<file path="config.mk">
export PLATFORM = ihp-sg13g2
export DESIGN_NAME = wb_queue
export DESIGN_NICKNAME = d
export VERILOG_FILES = /design/src/rtl/wb_queue.sv
export SDC_FILE = /design/constraint.sdc
export NUM_CORES = 1
export LEC_CHECK = 0
export BUFFER_PORTS_ARGS = -buffer_cell sg13g2_buf_2
export CAP_MARGIN = 10
export CORE_MARGIN = 20
export CORE_UTILIZATION = 54
export DETAILED_ROUTE_END_ITERATION = 10
export PLACE_DENSITY = 0.78
export REMOVE_ABC_BUFFERS = 1
export SETUP_SLACK_MARGIN = 0.02
export SYNTH_ARGS = -nofsm -noshare
export SYNTH_HDL_FRONTEND = slang
export SYNTH_SLANG_ARGS = --single-unit
</file>
<file path="constraint.sdc">
create_clock -name clk -period 1.4 [get_ports clk]
set_clock_uncertainty 0.1 [all_clocks]
set_input_delay 0.21 -clock clk [delete_from_list [all_inputs] [get_ports clk]]
set_output_delay 0.21 -clock clk [all_outputs]
set_load 0.01 [all_outputs]
</file>
<file path="src/rtl/wb_queue.sv">
// Writeback queue: merges two result producers into the regfile's single write port, in arrival order.
// Optional WB_QUEUE_FORWARD_EN adds a combinational lookup of pending writes (newest first).
module wb_queue #(
   parameter  int WIDTH  = 16,
   parameter  int DEPTH  = 64,
   parameter  int QDEPTH = 4,
   localparam int AW     = $clog2(DEPTH),
   localparam int PW     = $clog2(QDEPTH),
   localparam int CW     = PW + 1
) (
   input  logic             clk,
   input  logic             rst,
   input  logic             s0_valid,
   output logic             s0_ready,
   input  logic [AW-1:0]    s0_reg,
   input  logic [WIDTH-1:0] s0_data,
   input  logic             s1_valid,
   output logic             s1_ready,
   input  logic [AW-1:0]    s1_reg,
   input  logic [WIDTH-1:0] s1_data,
   output logic             wb_we,
   output logic [AW-1:0]    wb_reg,
   output logic [WIDTH-1:0] wb_data,
   output logic [CW-1:0]    q_count,
   input  logic [AW-1:0]    fwd_addr,
   output logic             fwd_hit,
   output logic [WIDTH-1:0] fwd_data
);

   logic [AW-1:0]    q_reg  [QDEPTH];
   logic [WIDTH-1:0] q_data [QDEPTH];
   logic [PW-1:0]    rd_ptr;
   logic [PW-1:0]    wr_ptr;
   logic [PW-1:0]    wr_ptr1;
   logic [CW-1:0]    count;
   logic             enq0;
   logic             enq1;
   logic             pop;

   // Source 1 may only enqueue when two slots are free, so a double accept never overflows.
   assign s0_ready = (count <= CW'(QDEPTH - 1));
   assign s1_ready = (count <= CW'(QDEPTH - 2));
   assign q_count  = count;

   // r0 writes complete the handshake but are dropped: regfile hardwires r0.
   assign enq0    = s0_valid && s0_ready && (s0_reg != '0);
   assign enq1    = s1_valid && s1_ready && (s1_reg != '0);
   assign pop     = (count != '0);
   assign wr_ptr1 = wr_ptr + PW'(enq0);

   always_ff @(posedge clk) begin
      if (rst) begin
         rd_ptr  <= '0;
         wr_ptr  <= '0;
         count   <= '0;
         wb_we   <= 1'b0;
         wb_reg  <= '0;
         wb_data <= '0;
      end else begin
         if (enq0) begin
            q_reg[wr_ptr]  <= s0_reg;
            q_data[wr_ptr] <= s0_data;
         end
         if (enq1) begin
            q_reg[wr_ptr1]  <= s1_reg;
            q_data[wr_ptr1] <= s1_data;
         end
         wr_ptr <= wr_ptr + PW'(enq0) + PW'(enq1);
         wb_we  <= pop;
         if (pop) begin
            wb_reg  <= q_reg[rd_ptr];
            wb_data <= q_data[rd_ptr];
            rd_ptr  <= rd_ptr + PW'(1);
         end
         count <= count + CW'(enq0) + CW'(enq1) - CW'(pop);
      end
   end

`ifdef WB_QUEUE_FORWARD_EN
   // Scan oldest to newest so later matches override earlier ones; the output register is oldest of all.
   always_comb begin
      fwd_hit  = 1'b0;
      fwd_data = '0;
      if (fwd_addr != '0) begin
         if (wb_we && (wb_reg == fwd_addr)) begin
            fwd_hit  = 1'b1;
            fwd_data = wb_data;
         end
         for (int i = 0; i < QDEPTH; i++) begin
            if ((CW'(i) < count) && (q_reg[rd_ptr + PW'(i)] == fwd_addr)) begin
               fwd_hit  = 1'b1;
               fwd_data = q_data[rd_ptr + PW'(i)];
            end
         end
      end
   end
`else
   logic fwd_unused;
   assign fwd_unused = ^fwd_addr;
   assign fwd_hit    = 1'b0;
   assign fwd_data   = '0;
`endif

endmodule
</file>
==> results.py, run 1 <==
metrics = {
    "outcome": {
        "status": "finished, violations left",
        "violations": "max-fanout violations, negative setup slack",
    },
    "synth": {
        "count_of_cell_types_in_the_netlist": 35,
        "share_of_synthesized_area_spent_on_multiplexers": 0.177,
        "seq_area_frac_synth": 0.429,
        "flip_flop_and_latch_count_after_synthesis": 118,
        "synthesis.instances": 723,
        "yosysWarningCount": 1,
        "avgSynthCellArea_um2": 18.6,
        "netlist_area_um2": 13500,
        "synth_compound_gate_area_share": 0.169,
        "dominant_combinational_cell_family_by_area_after_synthesis": "multiplexers",
        "post_synth_and_or_nand_nor_area_fraction": 0.122,
        "synth_xor_xnor_area_share": 0.00754,
        "synth_top_flop_cell": "sg13g2_dfrbpq_1",
    },
    "place": {
        "gp_congestion": 0.515,
        "postPlaceCellArea_um2": 15900,
        "place_worst_setup_slack_ns": -0.202,
        "portBuffers": 75,
        "dp_hpwl_um": 22400,
    },
    "grt": {
        "overflow": 0,
        "grt.total_usage": 0.105,
        "grt_pass1_wl_um": 46700,
        "antenna_found_initial": 0,
        "grt_max_degree": 17,
        "via_count_of_the_first_global_routing_pass": 6538,
    },
    "critical_path": {
        "critPathCaptureType": "register",
        "setup.worst_path.start_class": "register",
        "critical-path-max-stage-delay_ns": 0.19,
        "crit_fanout": 7,
        "path_cells": "nand2b_2 -> a21oi_2 -> buf_2 -> xnor2_1 -> buf_2 -> buf_8 -> buf_8 -> a22oi_1 -> a21o_1",
        "critical_path_arrival_ns": 1.65,
        "critical_path_class": "register to register",
        "critical_path.reg2reg.startpoint": "q_count[2]",
        "cp-startpoint": "q_count[2]",
        "data_required_time_of_the_critical_path_ns": 1.55,
        "critical_path.slowest_cell": "sg13g2_dfrbpq_2",
    },
    "clock_tree": {
        "clock_tree.root_cell": "sg13g2_buf_8",
        "clock_tree.htree_level_count": 5,
        "clkSlewWorstSetupHoldPaths_ns": 0.03,
        "clock_tree.buffer_depth": 3,
        "clkSinkCount": 118,
        "worst_skew_pair.late_latency_ns": 0.37,
        "tritoncts": "done",
        "cts_buffers": 49,
    },
    "finish": {
        "largest_reg_flops": 64,
        "finish.instance_area_um2": 18300,
        "layout.cells.most_common": "sg13g2_tiehi",
        "post_route_cells_drive_above_1_share": 0.242,
        "area_delta_synth_final_pct": 35.9,
        "fin_nets": 1120,
        "leading_cell_types_in_the_layout_fill_and_taps_excluded": "sg13g2_tiehi (118), sg13g2_dfrbpq_1 (116), sg13g2_buf_2 (102)",
        "fillerInstances": 954,
        "antenna-diode-count": 0,
    },
    "hold_path": {
        "min-delay-start": "s1_data[3]",
        "hold_class": "input pin to register",
    },
    "die": {
        "io-pin-count": 99,
        "rows": 41,
        "width_of_the_die_um": 198,
        "tap-cell-count": 0,
        "floorplan.core_area_um2": 24400,
        "initial_utilization": 0.552,
        "floorplan.die_area_um2": 39200,
        "die-height_um": 198,
    },
    "detailed_routing": {
        "drt_iter0_markers": 592,
        "route.vias.total": 6642,
        "drcViolationCount": 0,
        "final_antenna_net_count": 0,
        "routed_wl_um": 32500,
        "drt-vias-per-instance": 6.18,
        "drt-pass1-iter-count": 5,
        "drt-wirelength-per-cell_um": 30.3,
    },
    "timing": {
        "setup_viol": 41,
        "drv_fanout": 1,
        "finalCriticalPeriod_ns": 1.50,
        "timing.final.crit_share": 1.07,
        "hold-worst-slack_ns": 0.0144,
        "max_clock_freq_mhz": 665,
        "final.setup.worst_slack_ns": -0.103,
        "slew_headroom": 0.890,
        "timing.final.max_slew_violations": 0,
        "finalSetupTns_ns": -1.84,
        "worst_slew_pin_slew_ns": 0.275,
        "rsz0062_at_grt": "true",
        "timing.final.hold_violations": 0,
    },
    "power_and_ir_drop": {
        "power_leakage_nw": 566,
        "vdd.ir_drop.worst_v": 0.0146,
        "power_density_of_the_placed_cells_nw_per_um2": 872,
    },
    "flow_run": {
        "drv_cap": 0,
    },
}
-- repair_timing --
item	CTS	global route
resized for setup	26	50
hold buffers	3	0
setup buffers	18	11
endpoints found under the hold margin	4	0
pin swaps	6	36
setup endpoints to repair	88	97
-- synth_stat cells, types with 22 or more instances --
| library cell | n | area [µm²] |
|---|---|---|
| sg13g2_and3_1 | 44 | 559 |
| sg13g2_nand2_1 | 52 | 377 |
| sg13g2_mux2_1 | 85 | 1540 |
| sg13g2_a21oi_1 | 22 | 200 |
| sg13g2_a22oi_1 | 46 | 499 |
| sg13g2_inv_1 | 28 | 152 |
| sg13g2_buf_1 | 31 | 225 |
| sg13g2_o21ai_1 | 49 | 445 |
| sg13g2_dfrbpq_1 | 118 | 5780 |
| sg13g2_nor2b_1 | 24 | 218 |
| sg13g2_mux4_1 | 22 | 838 |
| sg13g2_a21o_1 | 84 | 1070 |
-- power by group --
| part | total, W | internal (W) | switching, W |
|---|---|---|---|
| Clock | 0.00480 | 0.00340 | 0.00139 |
| Combinational | 0.00406 | 0.00242 | 0.00164 |
| Sequential | 0.00711 | 0.00657 | 0.000539 |
| Total | 0.0160 | 0.0124 | 0.00357 |
-- critical path, delay by kind of cell (launching register included) --
family                    cells  cell delay, ns
DFF                           1            0.19
and+or+nand+nor               1            0.12
xor gates and xnor gates      1            0.18
buffers and inverters         4            0.45
AOI/OAI and AO/OA             3            0.34
-- per-layer routing --
metal | routed length [µm] | share of wire | track usage
Metal2 | 17400 | 0.53 | 0.276
Metal4 | 2260 | 0.069 | 0.00785
Metal3 | 12900 | 0.40 | 0.152
Metal5 | 18 | 0.00055 | 0
-- through the flow --
stage / utilization / total power, W / instances
after global routing: 0.751 / 0.0165 / 1074
after floorplan: - / 0.00947 / 769
after CTS: 0.729 / 0.0157 / 1066
after global placement: 0.650 / 0.0107 / 986
final: 0.751 / 0.0160 / 1074
after detailed placement: 0.650 / 0.0108 / 986
-- final timing paths --
| path | to | slack, ns | depth (start not counted) |
|---|---|---|---|
| setup reg to reg | q_data[3][2] | -0.10 | 9 |
| hold / removal | q_data[0][3] | 0.01 | 3 |
| hold reg to reg | wb_reg[5] | 0.19 | 2 |
| setup / recovery | q_data[3][2] | -0.10 | 9 |
-- kinds of logic (layout without fill, tap and decap cells) --
group                  after synthesis  count (layout)
other                                2             135
flip-flops                         118             118
AND/OR/NAND/NOR                    168             168
multiplexers                       107             107
XOR/XNOR                             7               7
buffers and inverters              115             333
AO/OA/AOI/OAI                      206             206
-- area by class of cell --
cell class              count  area (µm²)  share of cell area
clock buffers              49        1500              0.0821
tie cells                 135         980              0.0535
repair buffers            246        3360               0.184
multi-input cells         488        6480               0.354
clock inverters            10        54.4             0.00297
flip-flops and latches    118        5780               0.316
inverters                  28         152             0.00832
Power figures use the tool's default switching activity.
==> run 2, diff against run 1 <==
--- a/config.mk
+++ b/config.mk
@@ -12,3 +12,3 @@
 export DETAILED_ROUTE_END_ITERATION = 10
-export PLACE_DENSITY = 0.78
+export PLACE_DENSITY = 0.8
 export REMOVE_ABC_BUFFERS = 1
==> constraint.sdc (replaced) <==
create_clock -name clk -period 1.4 [get_ports clk]
set_clock_uncertainty 0.1 [all_clocks]
set_input_delay 0.14 -clock clk [delete_from_list [all_inputs] [get_ports clk]]
set_output_delay 0.14 -clock clk [all_outputs]
set_load 0.01 [all_outputs]
==> results.py, run 2 (synthesis results as in run 1) <==
metrics = {
    "outcome": {
        "status": "finished, violations left",
        "violations": "max-fanout violations, negative setup slack",
    },
    "grt": {
        "grt.total_usage": 0.113,
        "via_count_of_the_first_global_routing_pass": 6933,
        "overflow": 0,
        "grt_pass1_wl_um": 50100,
        "grt_max_degree": 17,
        "antenna_found_initial": 0,
    },
    "power_and_ir_drop": {
        "power_density_of_the_placed_cells_nw_per_um2": 849,
        "combinationalPowerShare": 0.268,
        "fin_total_pwr_w": 0.0164,
        "power_leakage_nw": 546,
        "p_int_w": 0.0126,
        "p_sw_w": 0.00382,
        "vdd.ir_drop.worst_v": 0.0174,
        "power.share.switching": 0.233,
        "seq_power_share": 0.438,
        "power.clock.fraction": 0.294,
    },
    "die": {
        "initial_utilization": 0.552,
        "rows": 41,
        "floorplan.core_area_um2": 24400,
        "tap-cell-count": 0,
        "die-height_um": 198,
        "floorplan.die_area_um2": 39200,
        "width_of_the_die_um": 198,
        "io-pin-count": 99,
    },
    "critical_path": {
        "data_required_time_of_the_critical_path_ns": 1.55,
        "critPathCaptureType": "register",
        "timing.rr.end": "q_data[3][10]",
        "critical_path.reg2reg.startpoint": "q_count[2]",
        "critical_path_class": "register to register",
        "setup.worst_path.start_class": "register",
        "r2r_setup_slack_ns": -0.13,
        "critical_path_arrival_ns": 1.68,
        "crit_fanout": 6,
        "reg2reg_depth": 8,
    },
    "timing": {
        "finalSetupTns_ns": -2.67,
        "hold-worst-slack_ns": 0.0564,
        "rsz0062_at_grt": "true",
        "timing.final.crit_share": 1.09,
        "slew_headroom": 0.867,
        "timing.final.hold_violations": 0,
        "finalCriticalPeriod_ns": 1.53,
        "drv_fanout": 1,
        "max_clock_freq_mhz": 653,
        "timing.final.max_slew_violations": 0,
        "final.setup.worst_slack_ns": -0.131,
        "worst_slew_pin_slew_ns": 0.333,
        "setup_viol": 84,
    },
    "detailed_routing": {
        "route.vias.total": 7353,
        "routed_wl_um": 37600,
        "drt-pass1-iter-count": 5,
        "final_antenna_net_count": 0,
        "drt_iter0_markers": 762,
        "drcViolationCount": 0,
        "drt-wirelength-per-cell_um": 33.4,
        "drt-vias-per-instance": 6.53,
    },
    "hold_path": {
        "endpoint_worst_hold": "q_reg[2][4]",
        "hold-path-cell-count": 4,
        "hold_class": "input pin to register",
        "min-delay-start": "s1_reg[4]",
    },
    "place": {
        "portBuffers": 75,
        "dp_hpwl_um": 22500,
        "gp_congestion": 0.515,
    },
    "finish": {
        "area_delta_synth_final_pct": 43.2,
        "largest_reg_flops": 64,
        "layout.cells.most_common": "sg13g2_tiehi",
        "post_route_cells_drive_above_1_share": 0.248,
        "fin_nets": 1172,
        "leading_cell_types_in_the_layout_fill_and_taps_excluded": "sg13g2_tiehi (118), sg13g2_dfrbpq_1 (116), sg13g2_buf_8 (101), sg13g2_buf_2 (101), sg13g2_mux2_1 (85)",
        "antenna-diode-count": 0,
    },
    "clock_tree": {
        "cts_buffers": 49,
        "clock_tree.htree_level_count": 5,
        "clock_tree.root_cell": "sg13g2_buf_8",
        "worst_skew_pair.late_latency_ns": 0.37,
        "tritoncts": "done",
        "clkSinkCount": 118,
        "clock_tree.buffer_depth": 3,
        "clkSlewWorstSetupHoldPaths_ns": 0.02,
    },
    "flow_run": {
        "drv_cap": 0,
    },
}
run 2: worst max-delay path, stage by stage, from the launching register on:
cell and delay [ns]:
sg13g2_dfrbpq_2 0.19, sg13g2_nand2b_2 0.14, sg13g2_a21oi_2 0.19, sg13g2_xnor2_1 0.16, sg13g2_buf_2 0.13, sg13g2_buf_8 0.10
sg13g2_buf_8 0.08, sg13g2_o21ai_1 0.16, sg13g2_a21o_1 0.15
run 2: worst max path at each step:
stage / startpoint / endpoint / slack [ns]
2_1_floorplan: q_count[2] / q_data[1][15] / -0.80
3_3_place_gp: q_count[2] / q_reg[1][5] / -0.07
3_5_place_dp: q_count[2] / q_data[1][9] / -0.11
4_1_cts: q_count[2] / q_data[3][0] / 0.001
5_1_grt: q_count[2] / q_data[3][10] / -0.17
6_report: q_count[2] / q_data[3][10] / -0.13
run 2: stage by stage:
step                       util  worst slack, ns  std cells  instance area (µm²)
after floorplan               -           -0.796        769                13300
after global placement    0.660          -0.0669        997                16100
after detailed placement  0.660           -0.111        997                16100
after CTS                 0.758          0.00136       1106                18500
after global routing      0.791           -0.170       1126                19300
final                     0.791           -0.131       1126                19300
run 2: what timing repair did:
action | CTS | global route
setup endpoints to repair | 87 | 90
setup buffers | 14 | 20
hold buffers | 36 | 0
pin swaps | 12 | 50
gates resized for setup | 13 | 71
hold endpoints to repair | 63 | 0
run 2: per-layer routing:
| metal | share of wire | global-route usage | wire (µm) | vias up |
|---|---|---|---|---|
| Metal5 | 0.00058 | 0 | 22 | - |
| Metal1 | - | - | - | 3372 |
| Metal2 | 0.50 | 0.292 | 18900 | 3470 |
| Metal4 | 0.10 | 0.00945 | 3940 | 4 |
| Metal3 | 0.39 | 0.166 | 14800 | 507 |
run 2: area by class of cell:
class                      instances  area [µm²]
timing repair buffer             298        4330
fill                             769        5110
clock buffer                      49        1500
sequential                       118        5780
clock inverter                    10        54.4
inverter                          28         154
multi-input combinational        488        6490
tie                              135         980
run 2: power groups by stage:
stage          logic (W)  registers [W]  clock network (W)
6_report         0.00439        0.00717            0.00482
3_3_place_gp     0.00368        0.00709                  0
4_1_cts          0.00394        0.00710            0.00479
5_1_grt          0.00464        0.00726            0.00500
2_1_floorplan    0.00242        0.00705                  0
3_5_place_dp     0.00376        0.00712                  0
==> run 3, diff against run 2 <==
Settings changed: CORE_UTILIZATION 54 to 59, PLACE_DENSITY 0.8 to 0.83.
Clock period 1.4 ns to 1.6 ns, I/O delays scaled along.
==> results.py, run 3 (synthesis results as in run 1) <==
metrics = {
    "finish": {
        "fillerInstances": 807,
        "antenna-diode-count": 0,
        "final-seq-area_um2": 5780,
        "post_route_cells_drive_above_1_share": 0.186,
        "instances_no_fill": 1062,
        "fin_nets": 1108,
        "area_delta_synth_final_pct": 28.8,
        "multi_input_combinational_cell_area_um2": 6430,
        "leading_cell_types_in_the_layout_fill_and_taps_excluded": "sg13g2_dfrbpq_1 (118), sg13g2_tiehi (118), sg13g2_buf_2 (110)",
        "largest_reg_flops": 64,
    },
    "power_and_ir_drop": {
        "seq_power_share": 0.459,
        "vdd.ir_drop.worst_v": 0.00662,
        "p_int_w": 0.0106,
        "fin_total_pwr_w": 0.0137,
        "power_density_of_the_placed_cells_nw_per_um2": 790,
        "power_leakage_nw": 468,
        "power.share.switching": 0.229,
        "combinationalPowerShare": 0.235,
        "power.clock.fraction": 0.306,
        "p_sw_w": 0.00314,
    },
    "place": {
        "numPlacedInstances": 947,
        "dp_hpwl_um": 22400,
        "gp_congestion": 0.511,
        "portBuffers": 75,
    },
    "critical_path": {
        "setup.worst_path.start_class": "register",
        "critical_path.slowest_cell": "sg13g2_dfrbpq_1",
        "critical_path_class": "register to register",
        "path_cells": "nor2b_1 -> and4_1 -> a22oi_1 -> buf_4 -> buf_1 -> a22oi_1 -> a21o_1",
        "crit_fanout": 8,
        "critPathCapture": "q_data[3][13]",
        "data_required_time_of_the_critical_path_ns": 1.76,
        "critical_path.reg2reg.startpoint": "wr_ptr[1]",
        "timing.rr.end": "q_data[3][13]",
        "critPathCaptureType": "register",
        "critical-path-max-stage-delay_ns": 0.27,
        "cp-startpoint": "wr_ptr[1]",
        "cpMostUsedCell": "sg13g2_a22oi_1",
        "r2r_setup_slack_ns": -0.005,
        "critical_path_arrival_ns": 1.76,
        "reg2reg_depth": 7,
    },
    "grt": {
        "antenna_found_initial": 0,
        "grt_pass1_wl_um": 48300,
        "via_count_of_the_first_global_routing_pass": 6613,
        "overflow": 0,
        "grt_max_degree": 17,
        "grt.total_usage": 0.117,
    },
    "die": {
        "floorplan.core_area_um2": 22200,
        "tap-cell-count": 0,
        "floorplan.die_area_um2": 36500,
        "initial_utilization": 0.606,
        "io-pin-count": 99,
        "die-height_um": 191,
        "width_of_the_die_um": 191,
        "rows": 39,
    },
    "clock_tree": {
        "clock_tree.htree_level_count": 5,
        "clkSinkCount": 118,
        "clkSlewWorstSetupHoldPaths_ns": 0.02,
        "clock_tree.root_cell": "sg13g2_buf_8",
        "clock_tree.buffer_depth": 3,
        "cts_buffers": 49,
        "tritoncts": "done",
        "worst_skew_pair.late_latency_ns": 0.37,
    },
    "timing": {
        "max_clock_freq_mhz": 623,
        "drv_fanout": 1,
        "finalCriticalPeriod_ns": 1.61,
        "worst_slew_pin_slew_ns": 0.323,
        "final.setup.worst_slack_ns": -0.00519,
        "timing.final.hold_violations": 0,
        "slew_headroom": 0.871,
        "setup_viol": 2,
        "timing.final.max_slew_violations": 0,
        "rsz0062_at_grt": "true",
        "hold-worst-slack_ns": 0.0266,
        "timing.final.crit_share": 1.00,
    },
    "detailed_routing": {
        "routed_wl_um": 32900,
        "drt-vias-per-instance": 6.56,
        "drt_iter0_markers": 654,
        "drt-pass1-iter-count": 5,
        "drcViolationCount": 0,
        "drt-wirelength-per-cell_um": 31.0,
        "final_antenna_net_count": 0,
        "route.vias.total": 6966,
    },
    "hold_path": {
        "hold_class": "input pin to register",
    },
    "outcome": {
        "violations": "max-fanout violations, negative setup slack",
        "status": "finished, violations left",
    },
    "flow_run": {
        "drv_cap": 0,
    },
}
==> run 3: cell count changes in the layout (fill, tap and decap cells not counted), moves of 3 or more <==
cell                  change
sg13g2_buf_8             -60
sg13g2_buf_16            -12
sg13g2_nor2b_1           +13
sg13g2_nor2b_2           -13
sg13g2_dlygate4sd3_1      +3
sg13g2_buf_2              +9
==> run 3: repair_timing <==
item | 4_1_cts | 5_1_grt
setup endpoints to repair | 4 | 67
gates resized for setup | 0 | 20
hold buffers | 36 | 3
pin swaps | 0 | 5
setup buffers | 2 | 15
hold endpoints to repair | 51 | 12
==> run 3: final cells by class <==
type | count | area share
Timing Repair Buffer | 234 | 0.141
Multi-Input combinational cell | 488 | 0.371
Inverter | 28 | 0.00878
Sequential cell | 118 | 0.333
Clock buffer | 49 | 0.0866
Tie cell | 135 | 0.0564
Clock inverter | 10 | 0.00314
==> run 3: critical path: cells and delay by family, from the launching register on <==
family                 cells  cell delay [ns]
and+or+nand+nor            2             0.44
AOI/OAI and AO/OA          3             0.40
DFF                        1             0.27
buffers and inverters      2             0.27
==> run 3: how the worst min path moves through the flow <==
stage / startpoint / endpoint / slack (ns) / depth (start not counted)
2_1_floorplan: rst / wb_data[0] / 0.11 / 1
3_3_place_gp: wb_data[4] / wb_data[4] / 0.18 / 2
3_5_place_dp: wb_reg[2] / wb_reg[2] / 0.19 / 2
4_1_cts: s0_data[10] / q_data[2][10] / 0.002 / 3
5_1_grt: s0_reg[4] / q_reg[2][4] / 0.02 / 3
6_report: s0_data[15] / q_data[0][15] / 0.03 / 3
==> run 3: per-stage QoR <==
| stage | cell area [µm²] | util | TNS, ns | setup slack, ns |
|---|---|---|---|---|
| after floorplan | 13300 | - | -53.03 | -0.596 |
| after global placement | 14900 | 0.672 | 0 | 0.0370 |
| after detailed placement | 14900 | 0.672 | -0.0268 | -0.0163 |
| after CTS | 17100 | 0.769 | 0 | 0.0253 |
| after global routing | 17400 | 0.781 | -0.710 | -0.113 |
| final | 17400 | 0.781 | -0.00654 | -0.00519 |
==> run 3: power by group through the flow <==
stage | Sequential, W | Clock [W] | Combinational (W)
after detailed placement | 0.00628 | 0 | 0.00300
after CTS | 0.00626 | 0.00419 | 0.00311
after floorplan | 0.00617 | 0 | 0.00212
after global placement | 0.00621 | 0 | 0.00289
after global routing | 0.00637 | 0.00437 | 0.00345
final | 0.00629 | 0.00419 | 0.00322
==> run 3: layer usage <==
layer   vias up  wire [µm]  global-route usage
Metal1     3230          -                   -
Metal2     3264      17500               0.322
Metal3      460      12600               0.159
Metal4       12       2860              0.0100
Metal5        -         56                   0
